### src/rtl/miinst_dispatch_queue_pkg.sv
// Shared types and helpers for the micro-instruction dispatch queue.
//   miinst_t / miop_t : micro-instruction format and opcodes (MIOP_NOP = empty slot)
//   `MQ_N             : slots per fetch bundle (defaults to 4)
//   nop()             : canonical NOP micro-instruction
//   nz_mask()         : per-slot non-NOP mask of a bundle
//   lowest_set_idx()  : priority encoder, lowest set bit -> slot index
//   dispatch_entry_t  : one bundle FIFO entry (bundle + its nz mask)
`ifndef MQ_N
`define MQ_N 4
`endif

package miinst_dispatch_queue_pkg;

  localparam int unsigned MQ_N      = `MQ_N;
  localparam int unsigned MQ_SLOT_W = (MQ_N > 1) ? $clog2(MQ_N) : 1;

  typedef enum logic [2:0] {
    MIOP_NOP    = 3'd0,
    MIOP_ARITH  = 3'd1,
    MIOP_LOAD   = 3'd2,
    MIOP_STORE  = 3'd3,
    MIOP_BRANCH = 3'd4,
    MIOP_CMP    = 3'd5
  } miop_t;

  typedef struct packed {
    miop_t       op;
    logic [4:0]  rd;
    logic [4:0]  rs1;
    logic [4:0]  rs2;
    logic [15:0] imm;
  } miinst_t;

  typedef miinst_t [MQ_N-1:0] mq_bundle_t;

  typedef struct packed {
    mq_bundle_t        bundle;
    logic [MQ_N-1:0]   nz;
  } dispatch_entry_t;

  function automatic miinst_t nop(input logic [15:0] tag);
    miinst_t m;
    m     = '0;
    m.op  = MIOP_NOP;
    m.imm = tag;
    return m;
  endfunction

  function automatic logic [MQ_N-1:0] nz_mask(input mq_bundle_t b);
    logic [MQ_N-1:0] m;
    m = '0;
    for (int unsigned i = 0; i < MQ_N; i++) m[i] = (b[i].op != MIOP_NOP);
    return m;
  endfunction

  function automatic logic [MQ_SLOT_W-1:0] lowest_set_idx(input logic [MQ_N-1:0] mask);
    logic [MQ_SLOT_W-1:0] idx;
    idx = '0;
    // Scan downwards so the lowest set bit wins.
    for (int unsigned i = MQ_N; i > 0; i--)
      if (mask[i-1]) idx = MQ_SLOT_W'(i-1);
    return idx;
  endfunction

endpackage

### src/rtl/miinst_dispatch_queue_fifo.sv
// miinst_bundle_fifo: bundle storage for the dispatch queue.
//   push/wr_entry : write an entry (ignored during flush)
//   pop           : retire the head entry (ignored during flush)
//   flush         : synchronous clear of pointers and occupancy
//   head_bundle   : bundle of the head entry
//   next_nz       : nz mask of the entry behind the head (valid when occupancy > 1)
//   occupancy     : entries held
module miinst_bundle_fifo
  import miinst_dispatch_queue_pkg::*;
#(
  parameter int unsigned DEPTH = 4
) (
  input  logic                    clk,
  input  logic                    rstn,
  input  logic                    push,
  input  dispatch_entry_t         wr_entry,
  input  logic                    pop,
  input  logic                    flush,
  output mq_bundle_t              head_bundle,
  output logic [MQ_N-1:0]         next_nz,
  output logic [$clog2(DEPTH):0]  occupancy
);

  localparam int unsigned PTR_W = $clog2(DEPTH);

  dispatch_entry_t  mem [DEPTH];
  logic [PTR_W-1:0] wr_ptr;
  logic [PTR_W-1:0] rd_ptr;
  logic             do_push;
  logic             do_pop;

  assign do_push = push && !flush;
  assign do_pop  = pop  && !flush;

  always_ff @(posedge clk) begin
    if (do_push) mem[wr_ptr] <= wr_entry;
  end

  always_ff @(posedge clk or negedge rstn) begin
    if (!rstn) begin
      wr_ptr    <= '0;
      rd_ptr    <= '0;
      occupancy <= '0;
    end else if (flush) begin
      wr_ptr    <= '0;
      rd_ptr    <= '0;
      occupancy <= '0;
    end else begin
      if (do_push) wr_ptr <= wr_ptr + PTR_W'(1);
      if (do_pop)  rd_ptr <= rd_ptr + PTR_W'(1);
      case ({do_push, do_pop})
        2'b10:   occupancy <= occupancy + 1'b1;
        2'b01:   occupancy <= occupancy - 1'b1;
        default: occupancy <= occupancy;
      endcase
    end
  end

  assign head_bundle = mem[rd_ptr].bundle;
  assign next_nz     = mem[rd_ptr + PTR_W'(1)].nz;

endmodule

### src/rtl/miinst_dispatch_queue.sv
// miinst_dispatch_queue: buffers fetch bundles and issues their non-NOP slots
// one per handshake, lowest slot first.
//   clk, rstn                       : clock, async active-low reset
//   in_valid/in_ready/in_miinst     : bundle input from fetch
//   flush                           : synchronous pipeline flush (highest priority)
//   out_valid/out_ready/out_miinst  : micro-op issue handshake
//   out_slot, out_last              : source slot, last non-NOP slot of the bundle
//   occupancy                       : bundles held, including the head
// Optional (`define MIQ_PERF_CNT_EN): perf_issued, perf_stall 32-bit counters.
module miinst_dispatch_queue
  import miinst_dispatch_queue_pkg::*;
#(
  parameter int unsigned DEPTH  = 4,
  parameter int unsigned SLOT_W = MQ_SLOT_W
) (
  input  logic                    clk,
  input  logic                    rstn,
  input  logic                    in_valid,
  output logic                    in_ready,
  input  miinst_t [MQ_N-1:0]      in_miinst,
  input  logic                    flush,
  output logic                    out_valid,
  input  logic                    out_ready,
  output miinst_t                 out_miinst,
  output logic [SLOT_W-1:0]       out_slot,
  output logic                    out_last,
  output logic [$clog2(DEPTH):0]  occupancy
`ifdef MIQ_PERF_CNT_EN
  ,
  output logic [31:0]             perf_issued,
  output logic [31:0]             perf_stall
`endif
);

  localparam int unsigned OCC_W = $clog2(DEPTH) + 1;

  mq_bundle_t           head_bundle;
  logic [MQ_N-1:0]      next_nz;
  logic [MQ_N-1:0]      in_nz;
  logic [MQ_N-1:0]      rem_mask;
  logic [MQ_N-1:0]      rem_nxt;
  logic [MQ_N-1:0]      sel_onehot;
  logic [MQ_SLOT_W-1:0] sel;
  logic                 head_valid;
  logic                 push;
  logic                 pop;
  logic                 issue;
  dispatch_entry_t      wr_entry;

  assign in_nz    = nz_mask(in_miinst);
  assign wr_entry = '{bundle: in_miinst, nz: in_nz};

  assign in_ready   = (occupancy != OCC_W'(DEPTH));
  assign push       = in_valid && in_ready;
  assign head_valid = (occupancy != '0);

  assign sel        = lowest_set_idx(rem_mask);
  assign sel_onehot = MQ_N'(1) << sel;

  assign out_valid  = head_valid && (rem_mask != '0);
  assign out_slot   = SLOT_W'(sel);
  assign out_last   = (rem_mask != '0) && ((rem_mask & (rem_mask - 1'b1)) == '0);
  assign out_miinst = out_valid ? head_bundle[sel] : nop(16'd0);

  assign issue = out_valid && out_ready;
  // An all-NOP head (rem_mask == 0) retires on its own; otherwise the head
  // retires together with the handshake of its last slot.
  assign pop   = head_valid && ((rem_mask == '0) || (issue && out_last));

  miinst_bundle_fifo #(
    .DEPTH (DEPTH)
  ) u_fifo (
    .clk         (clk),
    .rstn        (rstn),
    .push        (push),
    .wr_entry    (wr_entry),
    .pop         (pop),
    .flush       (flush),
    .head_bundle (head_bundle),
    .next_nz     (next_nz),
    .occupancy   (occupancy)
  );

  // rem_mask is refilled on the same edge the head changes so issue continues
  // without a bubble; when the queue holds only the head, the new head is the
  // bundle being pushed in this cycle (if any).
  always_comb begin
    rem_nxt = rem_mask;
    if (flush)
      rem_nxt = '0;
    else if (pop)
      rem_nxt = (occupancy > OCC_W'(1)) ? next_nz : (push ? in_nz : '0);
    else if (push && !head_valid)
      rem_nxt = in_nz;
    else if (issue)
      rem_nxt = rem_mask & ~sel_onehot;
  end

  always_ff @(posedge clk or negedge rstn) begin
    if (!rstn) rem_mask <= '0;
    else       rem_mask <= rem_nxt;
  end

`ifdef MIQ_PERF_CNT_EN
  always_ff @(posedge clk or negedge rstn) begin
    if (!rstn) begin
      perf_issued <= '0;
      perf_stall  <= '0;
    end else begin
      if (issue)                   perf_issued <= perf_issued + 32'd1;
      if (out_valid && !out_ready) perf_stall  <= perf_stall + 32'd1;
    end
  end
`endif

endmodule

### config.mk
export PLATFORM = ihp-sg13g2
export DESIGN_NAME = miinst_dispatch_queue
export DESIGN_NICKNAME = d
export VERILOG_FILES = /design/src/rtl/miinst_dispatch_queue_pkg.sv /design/src/rtl/miinst_dispatch_queue_fifo.sv /design/src/rtl/miinst_dispatch_queue.sv
export SDC_FILE = /design/constraint.sdc
export NUM_CORES = 1
export LEC_CHECK = 0
export ABC_AREA = 1
export BUFFER_PORTS_ARGS = -buffer_cell sg13g2_buf_2
export CAP_MARGIN = 20
export CELL_PAD_IN_SITES_DETAIL_PLACEMENT = 0
export CELL_PAD_IN_SITES_GLOBAL_PLACEMENT = 1
export CORE_MARGIN = 17
export CORE_UTILIZATION = 35
export DETAILED_ROUTE_END_ITERATION = 6
export GPL_ROUTABILITY_DRIVEN = 0
export PLACE_DENSITY_LB_ADDON = 0.15
export SLEW_MARGIN = 5
export SYNTH_ARGS = -nofsm -noshare
export SYNTH_HDL_FRONTEND = slang
export SYNTH_SLANG_ARGS = --single-unit
export TNS_END_PERCENT = 100
### constraint.sdc
create_clock -name clk -period 1.4 [get_ports clk]
set_input_delay 0.07 -clock clk [delete_from_list [all_inputs] [get_ports clk]]
set_output_delay 0.07 -clock clk [all_outputs]
set_load 0.03 [all_outputs]
### ihp-sg13g2_excerpts/config.mk
# Some lines of ihp-sg13g2/config.mk
# A value set with ?= is a default, which the design's own settings replace.
export DONT_USE_CELLS += \
sg13g2_lgcp_1 \
sg13g2_sighold \
sg13g2_slgcp_1 \
sg13g2_dfrbp_2
export CORE_MARGIN ?= 17.5
export PLACE_DENSITY ?= 0.65
export MIN_ROUTING_LAYER    ?= Metal2
export MAX_ROUTING_LAYER    ?= Metal5
### ihp-sg13g2_excerpts/tech.lef
# Some lines of ihp-sg13g2/lef/sg13g2_tech.lef
LAYER Metal1
  TYPE ROUTING ;
  DIRECTION HORIZONTAL ;
  PITCH 0.42 ;
  WIDTH 0.16 ;
END Metal1
LAYER Metal2
  TYPE ROUTING ;
  DIRECTION VERTICAL ;
  PITCH 0.48 ;
  WIDTH 0.20 ;
END Metal2
LAYER Metal3
  TYPE ROUTING ;
  DIRECTION HORIZONTAL ;
  PITCH 0.42 ;
  WIDTH 0.20 ;
END Metal3
LAYER Metal4
  TYPE ROUTING ;
  DIRECTION VERTICAL ;
  PITCH 0.48 ;
  WIDTH 0.20 ;
END Metal4
LAYER Metal5
  TYPE ROUTING ;
  DIRECTION HORIZONTAL ;
  PITCH 0.42 ;
  WIDTH 0.20 ;
END Metal5
# Some lines of ihp-sg13g2/lef/sg13g2_stdcell.lef
SITE CoreSite
  CLASS CORE ;
  SIZE 0.48 BY 3.78 ;
END CoreSite
### ihp-sg13g2_excerpts/setRC.tcl
# Some lines of ihp-sg13g2/setRC.tcl
# kohm/um and pF/um, for estimates until the routed wires are extracted.
set_layer_rc -layer Metal2 -resistance 2.53519E-03 -capacitance 1.69121E-04
set_layer_rc -layer Metal3 -resistance 1.54329E-03 -capacitance 1.82832E-04
set_layer_rc -layer Metal4 -resistance 6.31424E-04 -capacitance 1.66454E-04
set_layer_rc -layer Metal5 -resistance 6.84051E-04 -capacitance 8.57431E-05
set_wire_rc -signal -resistance 2.07259E-03 -capacitance 1.73072E-04
set_wire_rc -clock -resistance 2.48603E-03 -capacitance 1.44812E-04
### ihp-sg13g2_excerpts/cells.lib
/* Excerpt of the cell library that the flow read, with its values unchanged. Cells: for some kinds
   of gate, the type with the most total area after synthesis of the first run. It also covers part
   of the worst setup path after synthesis of the first run. Some of that path's arcs have their
   delay table, with only the index points near the path's slews and loads. Of an arc's conditions,
   only those that set its delay on the path are kept. The other tables are samples, cut to their
   first index points. Other cells, attributes and tables are omitted. */
/* ihp-sg13g2/lib/sg13g2_stdcell_typ_1p20V_25C.lib */
library (sg13g2_stdcell_typ_1p20V_25C) {
  delay_model : table_lookup;
  capacitive_load_unit (1,pf);
  leakage_power_unit : "1pW";
  time_unit : "1ns";
  voltage_unit : "1V";
  nom_temperature : 25;
  nom_voltage : 1.2;
  operating_conditions (sg13g2_stdcell_typ_1p20V_25C) {
    process : 1;
    temperature : 25;
    voltage : 1.2;
  }
  power_lut_template (POWER_7x7ds1) {
    variable_1 : input_transition_time;
    variable_2 : total_output_net_capacitance;
  }
  lu_table_template (TIMING_DELAY_7x7ds1) {
    variable_1 : input_net_transition;
    variable_2 : total_output_net_capacitance;
  }
  power_lut_template (passive_POWER_7x1ds1) {
    variable_1 : input_transition_time;
  }
  cell (sg13g2_a21oi_1) {
    area : 9.072;
    cell_leakage_power : 114.477;
    pin (Y) {
      direction : "output";
      function : "!((A1*A2)+B1)";
      internal_power () {
        related_pin : "B1";
        rise_power (POWER_7x7ds1) {
          index_1 ("0.0186, 0.0966, 0.174");
          index_2 ("0.001, 0.0234");
          values ( \
            "0.00220478, 0.00264468", \
            "0.00214634, 0.00240001", \
            "0.00229774, 0.00232475" \
          );
        }
      }
    }
    pin (A1) {
      direction : "input";
      capacitance : 0.00301392;
    }
    pin (A2) {
      direction : "input";
      capacitance : 0.00304949;
    }
    pin (B1) {
      direction : "input";
      capacitance : 0.00287829;
    }
  }
  cell (sg13g2_a21oi_2) {
    area : 14.5152;
    pin (Y) {
      direction : "output";
      function : "!((A1*A2)+B1)";
      timing () {
        related_pin : "A1";
        timing_sense : negative_unate;
        timing_type : combinational;
        cell_rise (TIMING_DELAY_7x7ds1) {
          index_1 ("0.0186, 0.0966");
          index_2 ("0.001, 0.0468");
          values ( \
            "0.0426892, 0.17852", \
            "0.0672979, 0.210893" \
          );
        }
      }
    }
    pin (A1) {
      direction : "input";
      capacitance : 0.00581304;
    }
    pin (A2) {
      direction : "input";
      capacitance : 0.00608028;
    }
    pin (B1) {
      direction : "input";
      capacitance : 0.00564011;
    }
  }
  cell (sg13g2_buf_4) {
    area : 14.5152;
    pin (X) {
      direction : "output";
      function : "A";
      timing () {
        related_pin : "A";
        timing_sense : positive_unate;
        timing_type : combinational;
        cell_rise (TIMING_DELAY_7x7ds1) {
          index_1 ("0.0966, 0.174, 0.3294");
          index_2 ("0.001, 0.0936, 0.156");
          values ( \
            "0.112562, 0.189354, 0.233147", \
            "0.142069, 0.221334, 0.264958", \
            "0.186016, 0.270647, 0.313167" \
          );
        }
      }
    }
    pin (A) {
      direction : "input";
      capacitance : 0.00370215;
    }
  }
  cell (sg13g2_dfrbpq_1) {
    area : 48.9888;
    cell_leakage_power : 510.516;
    pin (Q) {
      direction : "output";
      function : "IQ";
      timing () {
        related_pin : "CLK";
        timing_sense : non_unate;
        timing_type : rising_edge;
        cell_rise (TIMING_DELAY_7x7ds1) {
          index_1 ("0.0186, 0.0966");
          index_2 ("0.001, 0.0234, 0.039");
          values ( \
            "0.156312, 0.221556, 0.264872", \
            "0.193883, 0.259702, 0.303134" \
          );
        }
      }
    }
    pin (CLK) {
      direction : "input";
      capacitance : 0.00276968;
      internal_power () {
        rise_power (passive_POWER_7x1ds1) {
          index_1 ("0.0186, 0.0966, 0.174");
          values ( \
            "0.0110468, 0.0106605, 0.0106869" \
          );
        }
      }
    }
    pin (D) {
      direction : "input";
      capacitance : 0.00141962;
    }
    pin (RESET_B) {
      direction : "input";
      capacitance : 0.00508666;
    }
    ff (IQ,IQN) {
      clear : "RESET_B'";
      clocked_on : "CLK";
      next_state : "D";
    }
  }
  cell (sg13g2_mux2_1) {
    area : 18.144;
    pin (X) {
      direction : "output";
      function : "(!S*A0)+(S*A1)";
      timing () {
        related_pin : "S";
        timing_sense : negative_unate;
        timing_type : combinational;
        when : "(A0 * !A1)";
        cell_fall (TIMING_DELAY_7x7ds1) {
          index_1 ("0.0186, 0.0966");
          index_2 ("0.001, 0.0234, 0.039");
          values ( \
            "0.138607, 0.204684, 0.240811", \
            "0.171992, 0.237997, 0.274246" \
          );
        }
      }
    }
    pin (A0) {
      direction : "input";
      capacitance : 0.00278055;
    }
    pin (A1) {
      direction : "input";
      capacitance : 0.00288461;
    }
    pin (S) {
      direction : "input";
      capacitance : 0.00505031;
    }
  }
  cell (sg13g2_nand2_1) {
    area : 7.2576;
    pin (Y) {
      direction : "output";
      function : "!(A*B)";
      timing () {
        related_pin : "A";
        timing_sense : negative_unate;
        timing_type : combinational;
        cell_fall (TIMING_DELAY_7x7ds1) {
          index_1 ("0.0186, 0.0966");
          index_2 ("0.001, 0.0234");
          values ( \
            "0.0301493, 0.124142", \
            "0.0529312, 0.165599" \
          );
        }
      }
    }
    pin (A) {
      direction : "input";
      capacitance : 0.00288593;
    }
    pin (B) {
      direction : "input";
      capacitance : 0.00297812;
    }
  }
  cell (sg13g2_nand3_1) {
    area : 9.072;
    cell_leakage_power : 87.1848;
    pin (Y) {
      direction : "output";
      function : "!(A*B*C)";
    }
    pin (A) {
      direction : "input";
      capacitance : 0.00287977;
    }
    pin (B) {
      direction : "input";
      capacitance : 0.00300949;
    }
    pin (C) {
      direction : "input";
      capacitance : 0.00297917;
    }
  }
  cell (sg13g2_nor2_1) {
    area : 7.2576;
    cell_leakage_power : 82.9235;
    pin (Y) {
      direction : "output";
      function : "!(A+B)";
    }
    pin (A) {
      direction : "input";
      capacitance : 0.00304068;
    }
    pin (B) {
      direction : "input";
      capacitance : 0.00291906;
    }
  }
  cell (sg13g2_nor2_2) {
    area : 10.8864;
    pin (Y) {
      direction : "output";
      function : "!(A+B)";
      timing () {
        related_pin : "A";
        timing_sense : negative_unate;
        timing_type : combinational;
        cell_fall (TIMING_DELAY_7x7ds1) {
          index_1 ("0.0186, 0.0966, 0.174");
          index_2 ("0.001, 0.0234");
          values ( \
            "0.0236448, 0.0508169", \
            "0.0488899, 0.091966", \
            "0.0630889, 0.119788" \
          );
        }
      }
    }
    pin (A) {
      direction : "input";
      capacitance : 0.00580332;
    }
    pin (B) {
      direction : "input";
      capacitance : 0.00560432;
    }
  }
}
# Yosys cells after proc, flatten, opt, wreduce, memory -nomap -nowiden
# Memory sizes are Yosys's and may differ from the RTL's.
# Cells that the tools add are included.
# classes
addsub,5
multipliers,0
div_mod_pow,0
order_cmp,2
eq_ne,3
shift,1
n_mux,21
bitwise_logic,3
n_reduce_logical,24
# ops
op,count
$bmux 34 s2,1
$mux 34,2
$mux 4,6
$reduce_bool 3->1,6
$mux 2,8
$logic_and 1x1->1,9
$and 4x4->4,2
$logic_not 4->1,2
$reduce_bool 4->1,2
$pmux 3 s2,1
$add 2x1->2 const B,2
$not 4->4,1
$reduce_bool 2->1,2
$shl 1x2->4 const A,1
$sub 4x1->4 const B,1
$add 3x1->3 const B,1
$gt 3x1->1 const B,1
$lt 2x3->1 const B,1
$mux 3,1
$ne 3x3->1 const B,1
$sub 3x1->3 const B,1
$eq 2x1->1 const B,1
$eq 2x2->1 const B,1
$logic_not 1->1,2
other kinds (2),3
# totals
regBits,11
latchBits,0
ramBits,560
rom_bits,0
memories,1
# memory_table
name,depth,word_bits,read_ports,rd_clocked_by_memory_dff,wr,line_no,source
u_fifo.mem,4,140,2,0,1,miinst_dispatch_queue_fifo.sv:26,dispatch_entry_t mem [DEPTH];

# Depth between registers and ports, before layout
# Gate-level depths: netlist of the first run.
# logic_depth
ltp_word,11
depth_mapped,13

# Modules after synthesis
# Synthesis of the first run repeated with hierarchy kept, for this count alone.
# hier_totals
hier_cells,2830
area_unflattened_um2,53060.7
# modules_own_cells
module,n_inst,cells_per_inst,area_each_um2
miinst_bundle_fifo,1,2492,49872.8
miinst_dispatch_queue,1,338,3187.9

# Worst setup path before layout of the first run
# No wires, ideal clock.
# synth_path
kind,register to register
startpoint,register u_fifo.occupancy[1]
endpoint,memory u_fifo.mem[1][1] in the netlist's numbering
setup_time_ps,122
arrival_ps,1189
setup_slack_ps,89
stages_incl_launch_ff,10
cell_sequence,dfrbpq_1 > buf_4 > nor2_2 > a21oi_2 > nand2_1 > nor3_1 > buf_2 > buf_8 > buf_8 > mux2_1
# synth_between
elab_chain_len,5
# synth_rtl
element,line_no,source
start: declaration,miinst_dispatch_queue_fifo.sv:21,output logic [$clog2(DEPTH):0] occupancy
start signal: assignment,miinst_dispatch_queue_fifo.sv:52,2'b10: occupancy <= occupancy + 1'b1;
start signal: assignment,miinst_dispatch_queue_fifo.sv:53,2'b01: occupancy <= occupancy - 1'b1;
start signal: assignment,miinst_dispatch_queue_fifo.sv:54,default: occupancy <= occupancy;
$ne 3x3->1,miinst_dispatch_queue.sv:53,assign in_ready = (occupancy != OCC_W'(DEPTH));
$logic_and 1x1->1,miinst_dispatch_queue.sv:54,assign push = in_valid && in_ready;
$logic_and 1x1->1,miinst_dispatch_queue_fifo.sv:32,assign do_push = push && !flush;
$mux 1,miinst_dispatch_queue_fifo.sv:36,if (do_push) mem[wr_ptr] <= wr_entry;
$mux 1 (implied by the code),miinst_dispatch_queue_fifo.sv:36,
end: declaration,miinst_dispatch_queue_fifo.sv:26,
# Every way passes these cells.

# The excerpt's cells in the synthesized netlist of the first run
# synth_cells_by_type
lib_cell,count,area_um2
dfrbpq_1,571,27972.6
a21oi_1,608,5515.8
nor2_1,531,3853.8
nand3_1,264,2395.0
nand2_1,136,987.0
buf_4,29,420.9
mux2_1,9,163.3
nor2_2,6,65.3
a21oi_2,1,14.5
other types (19),891,7977.7
all cells,3046,49366.0

# Worst setup path after synthesis of the first run, arc by arc
# No wires, ideal clock.
# synth_launch
kind,register to register
launch_clock_arrival_ns,0.0000
# synth_path_arcs
lib_cell,arc,edges,input_slew_ns,fanout,load_cap_pF,cell_delay_ns,t_out_ns
dfrbpq_1,CLK -> Q,rise -> rise,0.0000,2,0.0339,0.2415,0.2415
buf_4,A -> X,rise -> rise,0.1450,4,0.0175,0.1449,0.3864
nor2_2,A -> Y,rise -> fall,0.0403,5,0.0177,0.0543,0.4407
a21oi_2,A1 -> Y,fall -> rise,0.0666,3,0.0088,0.0819,0.5226
nand2_1,A -> Y,rise -> fall,0.0664,3,0.0085,0.0794,0.6020
nor3_1,C -> Y,fall -> rise,0.0671,1,0.0027,0.0856,0.6876
buf_2,A -> X,rise -> rise,0.0806,8,0.0394,0.1454,0.8330
buf_8,A -> X,rise -> rise,0.0905,10,0.0822,0.1230,0.9560
buf_8,A -> X,rise -> rise,0.0559,10,0.0341,0.0870,1.0430
mux2_1,S -> X,rise -> fall,0.0320,1,0.0014,0.1456,1.1886
# synth_capture
arrival_ns,1.1886
required_ns,1.2780
setup_slack_ns,0.0894

==> results by group, run 1 <==
Clocking
  • Clock slew at reported path FFs: 0.02 ns
  • CTS sink count: 571
  • Inserted Clock Buffers: 89
  • Root buffer cell: buf_16
  • Clk buf depth: 3
  • Worst-Skew Late Latency: 0.34 ns
  • TritonCTS clock tree: done
  • H-tree depth: 4

Critical path
  • CP Launch Type: flip-flop
  • Cell repeated most along the worst path: buf_16
  • WP data required: 1.33 ns
  • Critical path capture point type: primary output
  • Cells on worst reg2reg path: 15
  • Worst-path maximum fanout: 8
  • Max incr delay on CP: about 0.18 ns
  • CP max stage cell: dfrbpq_1
  • Cells along the critical path: inv_2 -> o21ai_1 -> nand2_2 -> buf_4 -> inv_4 -> buf_16 -> buf_16 -> buf_16 -> buf_16 -> buf_8 -> nand2b_1 -> nand3_1 -> nand3_1 -> nand3_1 -> a21oi_2 -> buf_4
  • Critical path arrival: 1.84 ns
  • Critical setup path kind: reg2out

Global routing
  • Grt Metal3 use: 15.8%
  • Busiest grt layer: Metal2
  • GR Util Metal4: less than 1%
  • First-pass GRT wire length: 183000 um
  • Vias in the first global route: roughly 25000
  • Initial antenna violation count: 1
  • Gr ovfl total: 0
  • GRT Util Overall: 9.53%
  • Metal2 GRT Util: 22.9%
  • Largest net degree at the start of global routing: 17

Layout
  • Non-filler cells, final: between 4000 and 5000
  • Fill count: between 8000 and 9000
  • FF/Latch Area: 28000 sq um
  • # diodes: 0
  • Fin util: slightly below 50%
  • Nets: 4462
  • Area of the multi-input gates: roughly 18000 sq um
  • Syn-to-layout area delta: 37.4%
  • Share of cells above drive strength 1: between 15 and 20%
  • Fin area: between 60000 and 70000 sq um

Min path
  • Worst Hold Class: in2reg
  • WHS Path Cells: 3

Floorplanning
  • Core area: 139000 sq um
  • Well-Tap Cells: 0
  • Die width: 410 um
  • # IOs: 183
  • Die Y: 410 um
  • Core Rows: 98
  • Die area: 168000 sq um
  • Starting density of the core: 35.6%

Power
  • Power, Total: around 0.074 W
  • Sequential Power Share: roughly 47%
  • Int Pwr: between 0.05 and 0.06 W
  • Net Sw Frac: 27.2%
  • Switching power: slightly above 0.02 W
  • Comb pwr share: 32.9%
  • Maximum vdd drop: 0.0237 V
  • Power Dens Cells: 1100 nW/um^2
  • Leakage power: around 5000 nW
  • Clock Power Share: 20.6%

Place
  • PortBufs: roughly 180
  • Placed Area: 58600 sq um
  • Placed insts: 4050
  • Dpl hpwl: 96700 um

Status
  • Failing checks: max-fanout violations, negative setup slack
  • Outcome: finished with violations

Timing
  • Setup TNS Final: -14.88 ns
  • Max-slew headroom: 87.5%
  • Final hold violations: 0
  • F_max: 524 MHz
  • Final setup vio count: 43
  • Crit share post-route: 136%
  • Slew @ Worst Pin: 0.314 ns
  • Final WS setup: -0.509 ns
  • Setup Skew: 0.00848 ns
  • Max-fanout violation count: 1
  • Fin. max-slew vios: 0
  • RSZ-0062 raised after global routing: true
  • Minimum clock period: 1.91 ns

Yosys
  • Syn avg cell area: 16.2 sq um
  • Sequential cell area fraction in the yosys report: roughly 57%
  • Syn Std Cell Area: approximately 49000 sq um
  • Post-synth top cells: a21oi_1, dfrbpq_1, nor2_1
  • Post-synth top area share: between 50% and 60%
  • Yosys cell types: 28
  • Most numerous cell in the Yosys netlist: a21oi_1
  • Yosys top cell by area: dfrbpq_1
  • Top cells by area, synth: dfrbpq_1, a21oi_1, nor2_1
  • Synth Warn #: 1
  • Post-Synthesis Cells: 3046
  • Main flop type after synthesis: dfrbpq_1
  • FF+latch count, synth: 571

Routing
  • DR vias/cell: about 5.5
  • 1st-pass router iterations: 5
  • Avg WL per Cell: 28.6 um
  • Routed WL: 124000 um
  • Final ANT Viol Nets: 0
  • DRC viols: 0
  • DR iter-0 viols: between 1000 and 1500
  • Via count: 23725

Run
  • Max Cap Viol: 0
placed cells by master (no fill, tap or decap):
cell           netlist  layout
nand4_1             14      14
nand2b_2             1       1
and3_1               1       1
inv_8                0       2
o21ai_1            113     113
dfrbpq_1           571     567
a21o_1               2       2
nor3_2               0       6
nand2_1            136     108
nor2_1             531     513
a21oi_1            608     570
buf_16               0     129
a221oi_1             1       1
nand2b_1           214     214
buf_4               29      72
a22oi_1            101     101
dlygate4sd3_1        0     136
inv_2                3       2
inv_4                1       3
dfrbpq_2             0       4
buf_1               47     220
inv_1              204     201
buf_8               31     156
tiehi                1     560
nor2_2               6      24
nor2b_2              3       3
nand2_2             14      42
buf_2              130     247
nor4_2               1       1
nand3_1            264     264
a21oi_2              1      39
mux2_1               9       9
nor3_1               9       3
power groups by stage:
stage	clock network [W]	registers (W)	logic (W)
2_1_floorplan	0	0.0338	0.0120
3_3_place_gp	0	0.0348	0.0205
3_5_place_dp	0	0.0348	0.0206
4_1_cts	0.0155	0.0347	0.0233
5_1_grt	0.0161	0.0352	0.0269
6_report	0.0153	0.0346	0.0244
final timing paths:
kind	startpoint	end	slack, ns
min reg2reg	u_fifo.mem[3][34]$_DFFE_PP_	u_fifo.mem[3][34]$_DFFE_PP_	0.30
max reg2reg	rem_mask[0]$_DFFE_PN0P_	u_fifo.occupancy[2]$_DFFE_PN0P_	-0.08
max in group asynchronous	rstn	rem_mask[3]$_DFFE_PN0P_	0.78
min	in_miinst[90]	u_fifo.mem[3][94]$_DFFE_PP_	0.04
max	rem_mask[3]$_DFFE_PN0P_	out_miinst[8]	-0.51
min in group asynchronous	rstn	u_fifo.occupancy[1]$_DFFE_PN0P_	0.31
per-layer routing:
| layer | share of wire, % | routed length (um) | vias up |
|---|---|---|---|
| Metal1 | - | - | 12659 |
| Metal2 | 54 | 66600 | 10839 |
| Metal3 | 45 | 55600 | 223 |
| Metal4 | 1.2 | 1540 | 4 |
| Metal5 | 0.023 | 29 | - |
repair_timing:
item,CTS,global route
setup buffers,44,24
hold endpoints to repair,541,0
setup endpoints to repair,145,170
hold buffers,136,0
pin swaps,64,88
resized for setup,200,152
area by class of cell:
class	count	area share (%)
sequential	571	41.2
tie	560	5.99
timing repair buffer	862	18.0
clock buffer	98	6.55
inverter	208	1.74
multi-input combinational	2029	26.5
critical path, delay by kind of cell, from the launching register on:
family | cells | cell delay (ns)
DFF | 1 | 0.18
AOI/OAI and AO/OA | 2 | 0.19
and+or+nand+nor | 5 | 0.48
buffers and inverters | 9 | 0.63
metrics by stage:
step | worst slack, ns | hold slack (ns)
final | -0.509 | 0.0436
after global routing | -0.695 | 0.00294
after CTS | -0.572 | 0.000779
after detailed placement | -0.518 | 0.251
after global placement | -0.430 | 0.244
after floorplan | 0.0894 | 0.167
state kept, by name, summed over array words and instances (netlist names):
register	flops
u_fifo.mem	560
rem_mask	4
u_fifo.occupancy	3
u_fifo.rd_ptr	2
u_fifo.wr_ptr	2
cell families after synthesis:
family                 count (synthesis)  share of synthesized area (%)
flip-flops                           571                           56.7
multiplexers                           9                          0.331
other                                  1                         0.0147
AND/OR/NAND/NOR                     1194                           19.7
buffers and inverters                445                           7.73
AO/OA/AOI/OAI                        826                           15.6
(Power assumes the default switching activity.)
==> run 2, diff against run 1 <==
- SETUP_SLACK_MARGIN: not set -> 0.02
==> run 2 against run 1 <==
  * The run still ends with max-fanout violations, negative setup slack unresolved
  * Sequential cell count did not move
  * Die area unchanged
  * Final cell count is 0.14% higher
  * Critical path depth is 1 lower
  * Non-clock buffer count up 6
  * Critical endpoint is now out_miinst[9]
==> results by group, run 2 (same netlist as run 1, synthesis figures left out) <==
Status
  • Outcome: finished with violations
  • Failing checks: max-fanout violations, negative setup slack

Layout
  • Top reg by flops: u_fifo.mem
  • # diodes: 0 (unchanged)
  • Fill count: 8143 (-0.29%)
  • Nets: 4468 (+0.13%)
  • Syn-to-layout area delta: 37.9%
  • Max reg flops: 560 (unchanged)
  • Share of cells above drive strength 1: 17.0% (+0.069 points)
  • Leading cell type in the layout, fill and taps excluded: a21oi_1
  • Area of the multi-input gates: 18000 sq um (about the same)
  • Fin util: 49.0% (+0.16 points)
  • Largest regs: u_fifo.mem (560), rem_mask (4), u_fifo.occupancy (3)
  • FF/Latch Area: 28000 sq um (unchanged)
  • Most frequent cells in the layout: a21oi_1, dfrbpq_1, tiehi

Place
  • Dpl hpwl: 96700 um (unchanged)
  • PortBufs: 182 (unchanged)
  • Dpl ws: -0.518 ns (unchanged)

Critical path
  • Critical path capture point type: primary output
  • WP data required: 1.33 ns (about the same)
  • CP Launch Type: flip-flop
  • R2r endpoint: u_fifo.occupancy[2]$_DFFE_PN0P_
  • Flop2flop setup slack: -0.07 ns (about the same)
  • Cells on worst reg2reg path: 15 (unchanged)
  • Worst Setup SP: rem_mask[3]$_DFFE_PN0P_
  • Worst flop-to-flop path startpoint: rem_mask[0]$_DFFE_PN0P_
  • Critical path arrival: 1.84 ns (about the same)
  • Worst-path maximum fanout: 8 (unchanged)
  • Critical setup path kind: reg2out

Power
  • Maximum vdd drop: 0.0326 V (+38%)
  • Leakage power: 4920 nW (about the same)
  • Power Dens Cells: 1100 nW/um^2 (about the same)

Global routing
  • Gr ovfl total: 0 (unchanged)
  • Vias in the first global route: 24944 (+0.0080%)
  • Largest net degree at the start of global routing: 17 (unchanged)
  • GRT Util Overall: 9.53% (about the same)
  • Initial antenna violation count: 1 (unchanged)
  • First-pass GRT wire length: 183000 um (about the same)

Routing
  • Avg WL per Cell: 28.6 um (-0.21%)
  • Final ANT Viol Nets: 0 (unchanged)
  • Via count: 23704 (-0.089%)
  • DR WL Metal3: 55600 um (about the same)
  • Max Used Layer: Metal5
  • DRC viols: 0 (unchanged)
  • DR WL Metal4: 1410 um (-8.7%)
  • Routed WL: 124000 um (about the same)
  • DR iter-0 viols: 1056 (+3.3%)
  • DR vias/cell: 5.47 (-0.23%)
  • 1st-pass router iterations: 4 (-1)
  • Wire length on Metal2: 66700 um (about the same)

Timing
  • Worst hold slack: 0.0443 ns (+0.000715 ns)
  • Setup Skew: 0.00765 ns (-0.000833 ns)
  • Max-slew headroom: 87.1% (-0.33 points)
  • Final hold violations: 0 (unchanged)
  • RSZ-0062 raised after global routing: true
  • Minimum clock period: 1.91 ns (+0.00625 ns)
  • Crit share post-route: 137% (+0.45 points)
  • Final WS setup: -0.515 ns (-0.00625 ns)
  • Final setup vio count: 40 (-7.0%)
  • Fin. max-slew vios: 0 (unchanged)
  • Slew @ Worst Pin: 0.322 ns (+0.00838 ns)
  • F_max: 522 MHz (-0.33%)
  • Max-fanout violation count: 1 (unchanged)
  • Setup TNS Final: -14.74 ns (+0.140 ns)

Floorplanning
  • Die area: 168000 sq um (unchanged)
  • Well-Tap Cells: 0 (unchanged)
  • Core Rows: 98 (unchanged)
  • Die width: 410 um (unchanged)
  • Die Y: 410 um (unchanged)
  • # IOs: 183 (unchanged)
  • Core area: 139000 sq um (unchanged)
  • Starting density of the core: 35.6% (unchanged)

Clocking
  • TritonCTS clock tree: done
  • Inserted Clock Buffers: 89 (unchanged)
  • CTS sink count: 571 (unchanged)
  • Clock slew at reported path FFs: 0.02 ns (about the same)
  • H-tree depth: 4 (unchanged)
  • Clk buf depth: 3 (unchanged)
  • Root buffer cell: buf_16
  • Worst-Skew Late Latency: 0.34 ns (about the same)

Run
  • Max Cap Viol: 0 (unchanged)

Min path
  • Worst Hold Class: in2reg
  • WHS Path Cells: 3 (unchanged)
  • Hold Path Origin: in_miinst[90]
  • Hold Path Sink: u_fifo.mem[3][94]$_DFFE_PP_
run 2: cell count changes in the layout (fill, tap and decap cells not counted), sizes merged:
cell  previous run  this run
buf            824       830
run 2: per-layer routing:
metal | GRT usage (%) | vias up
Metal1 | - | 12668
Metal2 | 22.9 | 10830
Metal3 | 15.8 | 204
Metal4 | 0.0298 | 2
Metal5 | 0 | -
run 2: where the power goes:
group | switching, W | internal [W]
logic | 0.0125 | 0.0121
registers | 0.00253 | 0.0321
clock network | 0.00515 | 0.0102
total | 0.0202 | 0.0544
run 2: area by class of cell:
cell class,count,area share (%)
flip-flops and latches,571,41.1
multi-input cells,2029,26.4
repair buffers,868,18.3
inverters,208,1.72
tie cells,560,5.97
clock buffers,98,6.53
run 2: how the worst max path moves through the flow:
stage | endpoint | slack [ns] | depth (start not counted)
after floorplan | u_fifo.mem[1][1]$_DFFE_PP_ | 0.09 | 9
after global placement | out_miinst[5] | -0.43 | 12
after detailed placement | u_fifo.mem[3][129]$_DFFE_PP_ | -0.52 | 11
after CTS | out_miinst[17] | -0.57 | 10
after global routing | out_miinst[9] | -0.70 | 15
final | out_miinst[9] | -0.51 | 15
run 2: per-stage QoR:
step / total power (W) / cells / instance area [sq um]
finish: 0.0746 / 4334 / 68100
global route: 0.0784 / 4334 / 68100
CTS: 0.0737 / 4322 / 66900
detailed placement: 0.0554 / 4050 / 58600
global placement: 0.0553 / 4041 / 58500
floorplan: 0.0458 / 3605 / 53400
run 2: timing repair:
action | CTS | global route
setup buffers | 44 | 25
pin swaps | 64 | 87
hold buffers | 136 | 0
hold endpoints to repair | 541 | 0
cloned | 0 | 0
resized for setup | 204 | 160
endpoints found under the setup margin | 184 | 195
run 2: worst max-delay path, stage by stage (launching register included):
cell	delay [ns]
dfrbpq_1	0.18
inv_2	0.03
o21ai_1	0.11
nand2_2	0.11
buf_4	0.11
inv_4	0.04
buf_16	0.08
buf_16	0.07
buf_16	0.07
buf_16	0.06
nand2b_1	0.05
nand3_1	0.05
nand3_1	0.21
nand3_1	0.10
a21oi_2	0.11
buf_8	0.11
==> run 3, diff against run 2 <==
- CORE_UTILIZATION: 35 -> 33
==> run 3 against run 2 <==
  * The flow still finishes with violations (max-fanout violations, negative setup slack)
  * Utilization fell by 2.5 points
  * Non-clock buffer count up 15
  * Via count down 1.1%
  * Critical path depth stayed put
==> results by group, run 3 (same netlist as run 1, synthesis figures left out) <==
Timing
  • Fin. max-slew vios: 0 (unchanged)
  • RSZ-0062 raised after global routing: true
  • Final hold violations: 0 (unchanged)
  • F_max: 537 MHz (+2.8%)
  • Worst hold slack: 0.0413 ns (-0.00299 ns)
  • Max-slew headroom: 88.4% (+1.2 points)
  • Final setup vio count: 35 (-13%)
  • Max-fanout violation count: 1 (unchanged)
  • Setup TNS Final: -13.98 ns (+0.760 ns)
  • Final WS setup: -0.463 ns (+0.0519 ns)
  • Crit share post-route: 133% (-3.7 points)
  • Slew @ Worst Pin: 0.291 ns (-0.0310 ns)
  • Minimum clock period: 1.86 ns (-0.0519 ns)
  • Setup Skew: 0.0114 ns (+0.00370 ns)

Place
  • PortBufs: 182 (unchanged)
  • Dpl ws: -0.450 ns (+0.0682 ns)
  • Dpl hpwl: 96200 um (-0.48%)
  • Placed Area: 59100 sq um (+0.87%)

Layout
  • Nets: 4483 (+0.34%)
  • Area of the multi-input gates: 17900 sq um (-0.18%)
  • Largest regs: u_fifo.mem (560), rem_mask (4), u_fifo.occupancy (3)
  • Fin area: 68700 sq um (+0.91%)
  • Most frequent cells in the layout: a21oi_1, dfrbpq_1, tiehi
  • Fin util: 46.6% (-2.5 points)
  • Leading cell type in the layout, fill and taps excluded: a21oi_1
  • # diodes: 0 (unchanged)
  • Max reg flops: 560 (unchanged)
  • FF/Latch Area: 28000 sq um (about the same)
  • Syn-to-layout area delta: 39.1%
  • Share of cells above drive strength 1: 18.0% (+1.0 points)
  • Fill count: 8690 (+6.7%)
  • Top reg by flops: u_fifo.mem

Global routing
  • Vias in the first global route: 24795 (-0.60%)
  • Gr ovfl total: 0 (unchanged)
  • First-pass GRT wire length: 182000 um (-0.46%)
  • Initial antenna violation count: 0 (-1)
  • GRT Util Overall: 8.96% (-0.57 points)
  • Largest net degree at the start of global routing: 17 (unchanged)

Routing
  • Final ANT Viol Nets: 0 (unchanged)
  • Routed WL: 124000 um (about the same)
  • Via count: 23447 (-1.1%)
  • Avg WL per Cell: 28.4 um (-0.37%)
  • DR vias/cell: 5.39 (-1.4%)
  • DRC viols: 0 (unchanged)
  • DR iter-0 viols: 895 (-15%)
  • 1st-pass router iterations: 4 (unchanged)

Critical path
  • Critical path capture point type: primary output
  • Critical path arrival: 1.79 ns (-0.05 ns)
  • Critical setup path kind: reg2out
  • Worst-path maximum fanout: 7 (-1)
  • CP Launch Type: flip-flop
  • Max incr delay on CP: 0.20 ns (about the same)
  • Cells along the critical path: inv_4 -> o21ai_1 -> nand2_1 -> buf_8 -> buf_4 -> buf_4 -> buf_8 -> buf_4 -> o21ai_1 -> a21oi_1 -> nor2_1 -> nand2_2 -> nand2_2 -> a21oi_1 -> buf_2
  • CP Buf/Inv Count: 7 (-1)
  • WP data required: 1.33 ns (about the same)
  • Crit path max-delay family: buffers and inverters
  • CP max stage cell: dfrbpq_2
  • Cell repeated most along the worst path: buf_4

Clocking
  • TritonCTS clock tree: done
  • Clock slew at reported path FFs: 0.03 ns (about the same)
  • Inserted Clock Buffers: 89 (unchanged)
  • Root buffer cell: buf_16
  • Clk buf depth: 3 (unchanged)
  • H-tree depth: 4 (unchanged)
  • CTS sink count: 571 (unchanged)
  • Worst-Skew Late Latency: 0.34 ns (about the same)

Power
  • Power Dens Cells: 1100 nW/um^2 (about the same)
  • Maximum vdd drop: 0.0447 V (+37%)
  • Sequential Power Share: 45.8% (-0.7 points)
  • Int Pwr: 0.0550 W (+1.2%)
  • Leakage power: 5460 nW (+11%)
  • Net Sw Frac: 27.0% (-0.13 points)
  • Clock Power Share: 20.5% (about the same)
  • Comb pwr share: 33.7% (+0.7 points)
  • Switching power: 0.0203 W (+0.49%)

Floorplanning
  • Starting density of the core: 33.5% (-2.1 points)
  • Core Rows: 101 (+3.1%)
  • # IOs: 183 (unchanged)
  • Die Y: 421 um (+2.7%)
  • Well-Tap Cells: 0 (unchanged)
  • Die area: 177000 sq um (+5.6%)
  • Core area: 148000 sq um (+6.2%)
  • Die width: 421 um (+2.7%)

Run
  • Max Cap Viol: 0 (unchanged)

Status
  • Failing checks: max-fanout violations, negative setup slack
  • Outcome: finished with violations

Min path
  • Worst Hold Class: in2reg
run 3: repair_timing:
action / CTS / global route
hold buffers: 133 / 0
pin swaps: 67 / 77
gates resized for setup: 234 / 137
setup buffers: 17 / 31
endpoints found under the hold margin: 522 / 0
setup endpoints to repair: 198 / 241
run 3: cell type report:
class | count | area share [%]
Clock buffer | 98 | 6.47
Inverter | 208 | 1.74
Multi-Input combinational cell | 2029 | 26.1
Sequential cell | 571 | 40.7
Tie cell | 560 | 5.92
Timing Repair Buffer | 883 | 19.0
run 3: worst paths after layout:
kind	depth (start not counted)	slack, ns	from	end
setup / recovery	15	-0.46	rem_mask[3]$_DFFE_PN0P_	out_miinst[26]
hold / removal	3	0.04	in_miinst[90]	u_fifo.mem[1][94]$_DFFE_PP_
setup reg to reg	15	0.07	rem_mask[0]$_DFFE_PN0P_	u_fifo.occupancy[2]$_DFFE_PN0P_
hold reg to reg	2	0.30	u_fifo.mem[2][92]$_DFFE_PP_	u_fifo.mem[2][92]$_DFFE_PP_
max in group asynchronous	3	0.75	rstn	rem_mask[0]$_DFFE_PN0P_
min in group asynchronous	2	0.31	rstn	u_fifo.occupancy[0]$_DFFE_PN0P_
run 3: tightest hold or removal path, stage by stage:
cell     delay [ns]
buf_2          0.09
inv_1          0.11
a21oi_1        0.07
run 3: metal layers:
layer   GRT usage [%]  routed length [um]  up-vias
Metal4        0.00234                 935        0
Metal3           15.2               57000      175
Metal1              -                   -    12672
Metal2           21.1               65800    10600
Metal5              0                   0        -
run 3: stage by stage:
step,instances,total power (W)
after global placement,4076,0.0555
after global routing,4349,0.0792
after detailed placement,4078,0.0557
final,4349,0.0753
after CTS,4322,0.0742
after floorplan,3605,0.0458
run 3: power groups by stage:
stage / logic [W] / clock network (W) / registers, W
5_1_grt: 0.0280 / 0.0162 / 0.0351
4_1_cts: 0.0241 / 0.0156 / 0.0345
3_5_place_dp: 0.0210 / 0 / 0.0347
2_1_floorplan: 0.0120 / 0 / 0.0338
3_3_place_gp: 0.0209 / 0 / 0.0346
6_report: 0.0254 / 0.0154 / 0.0345
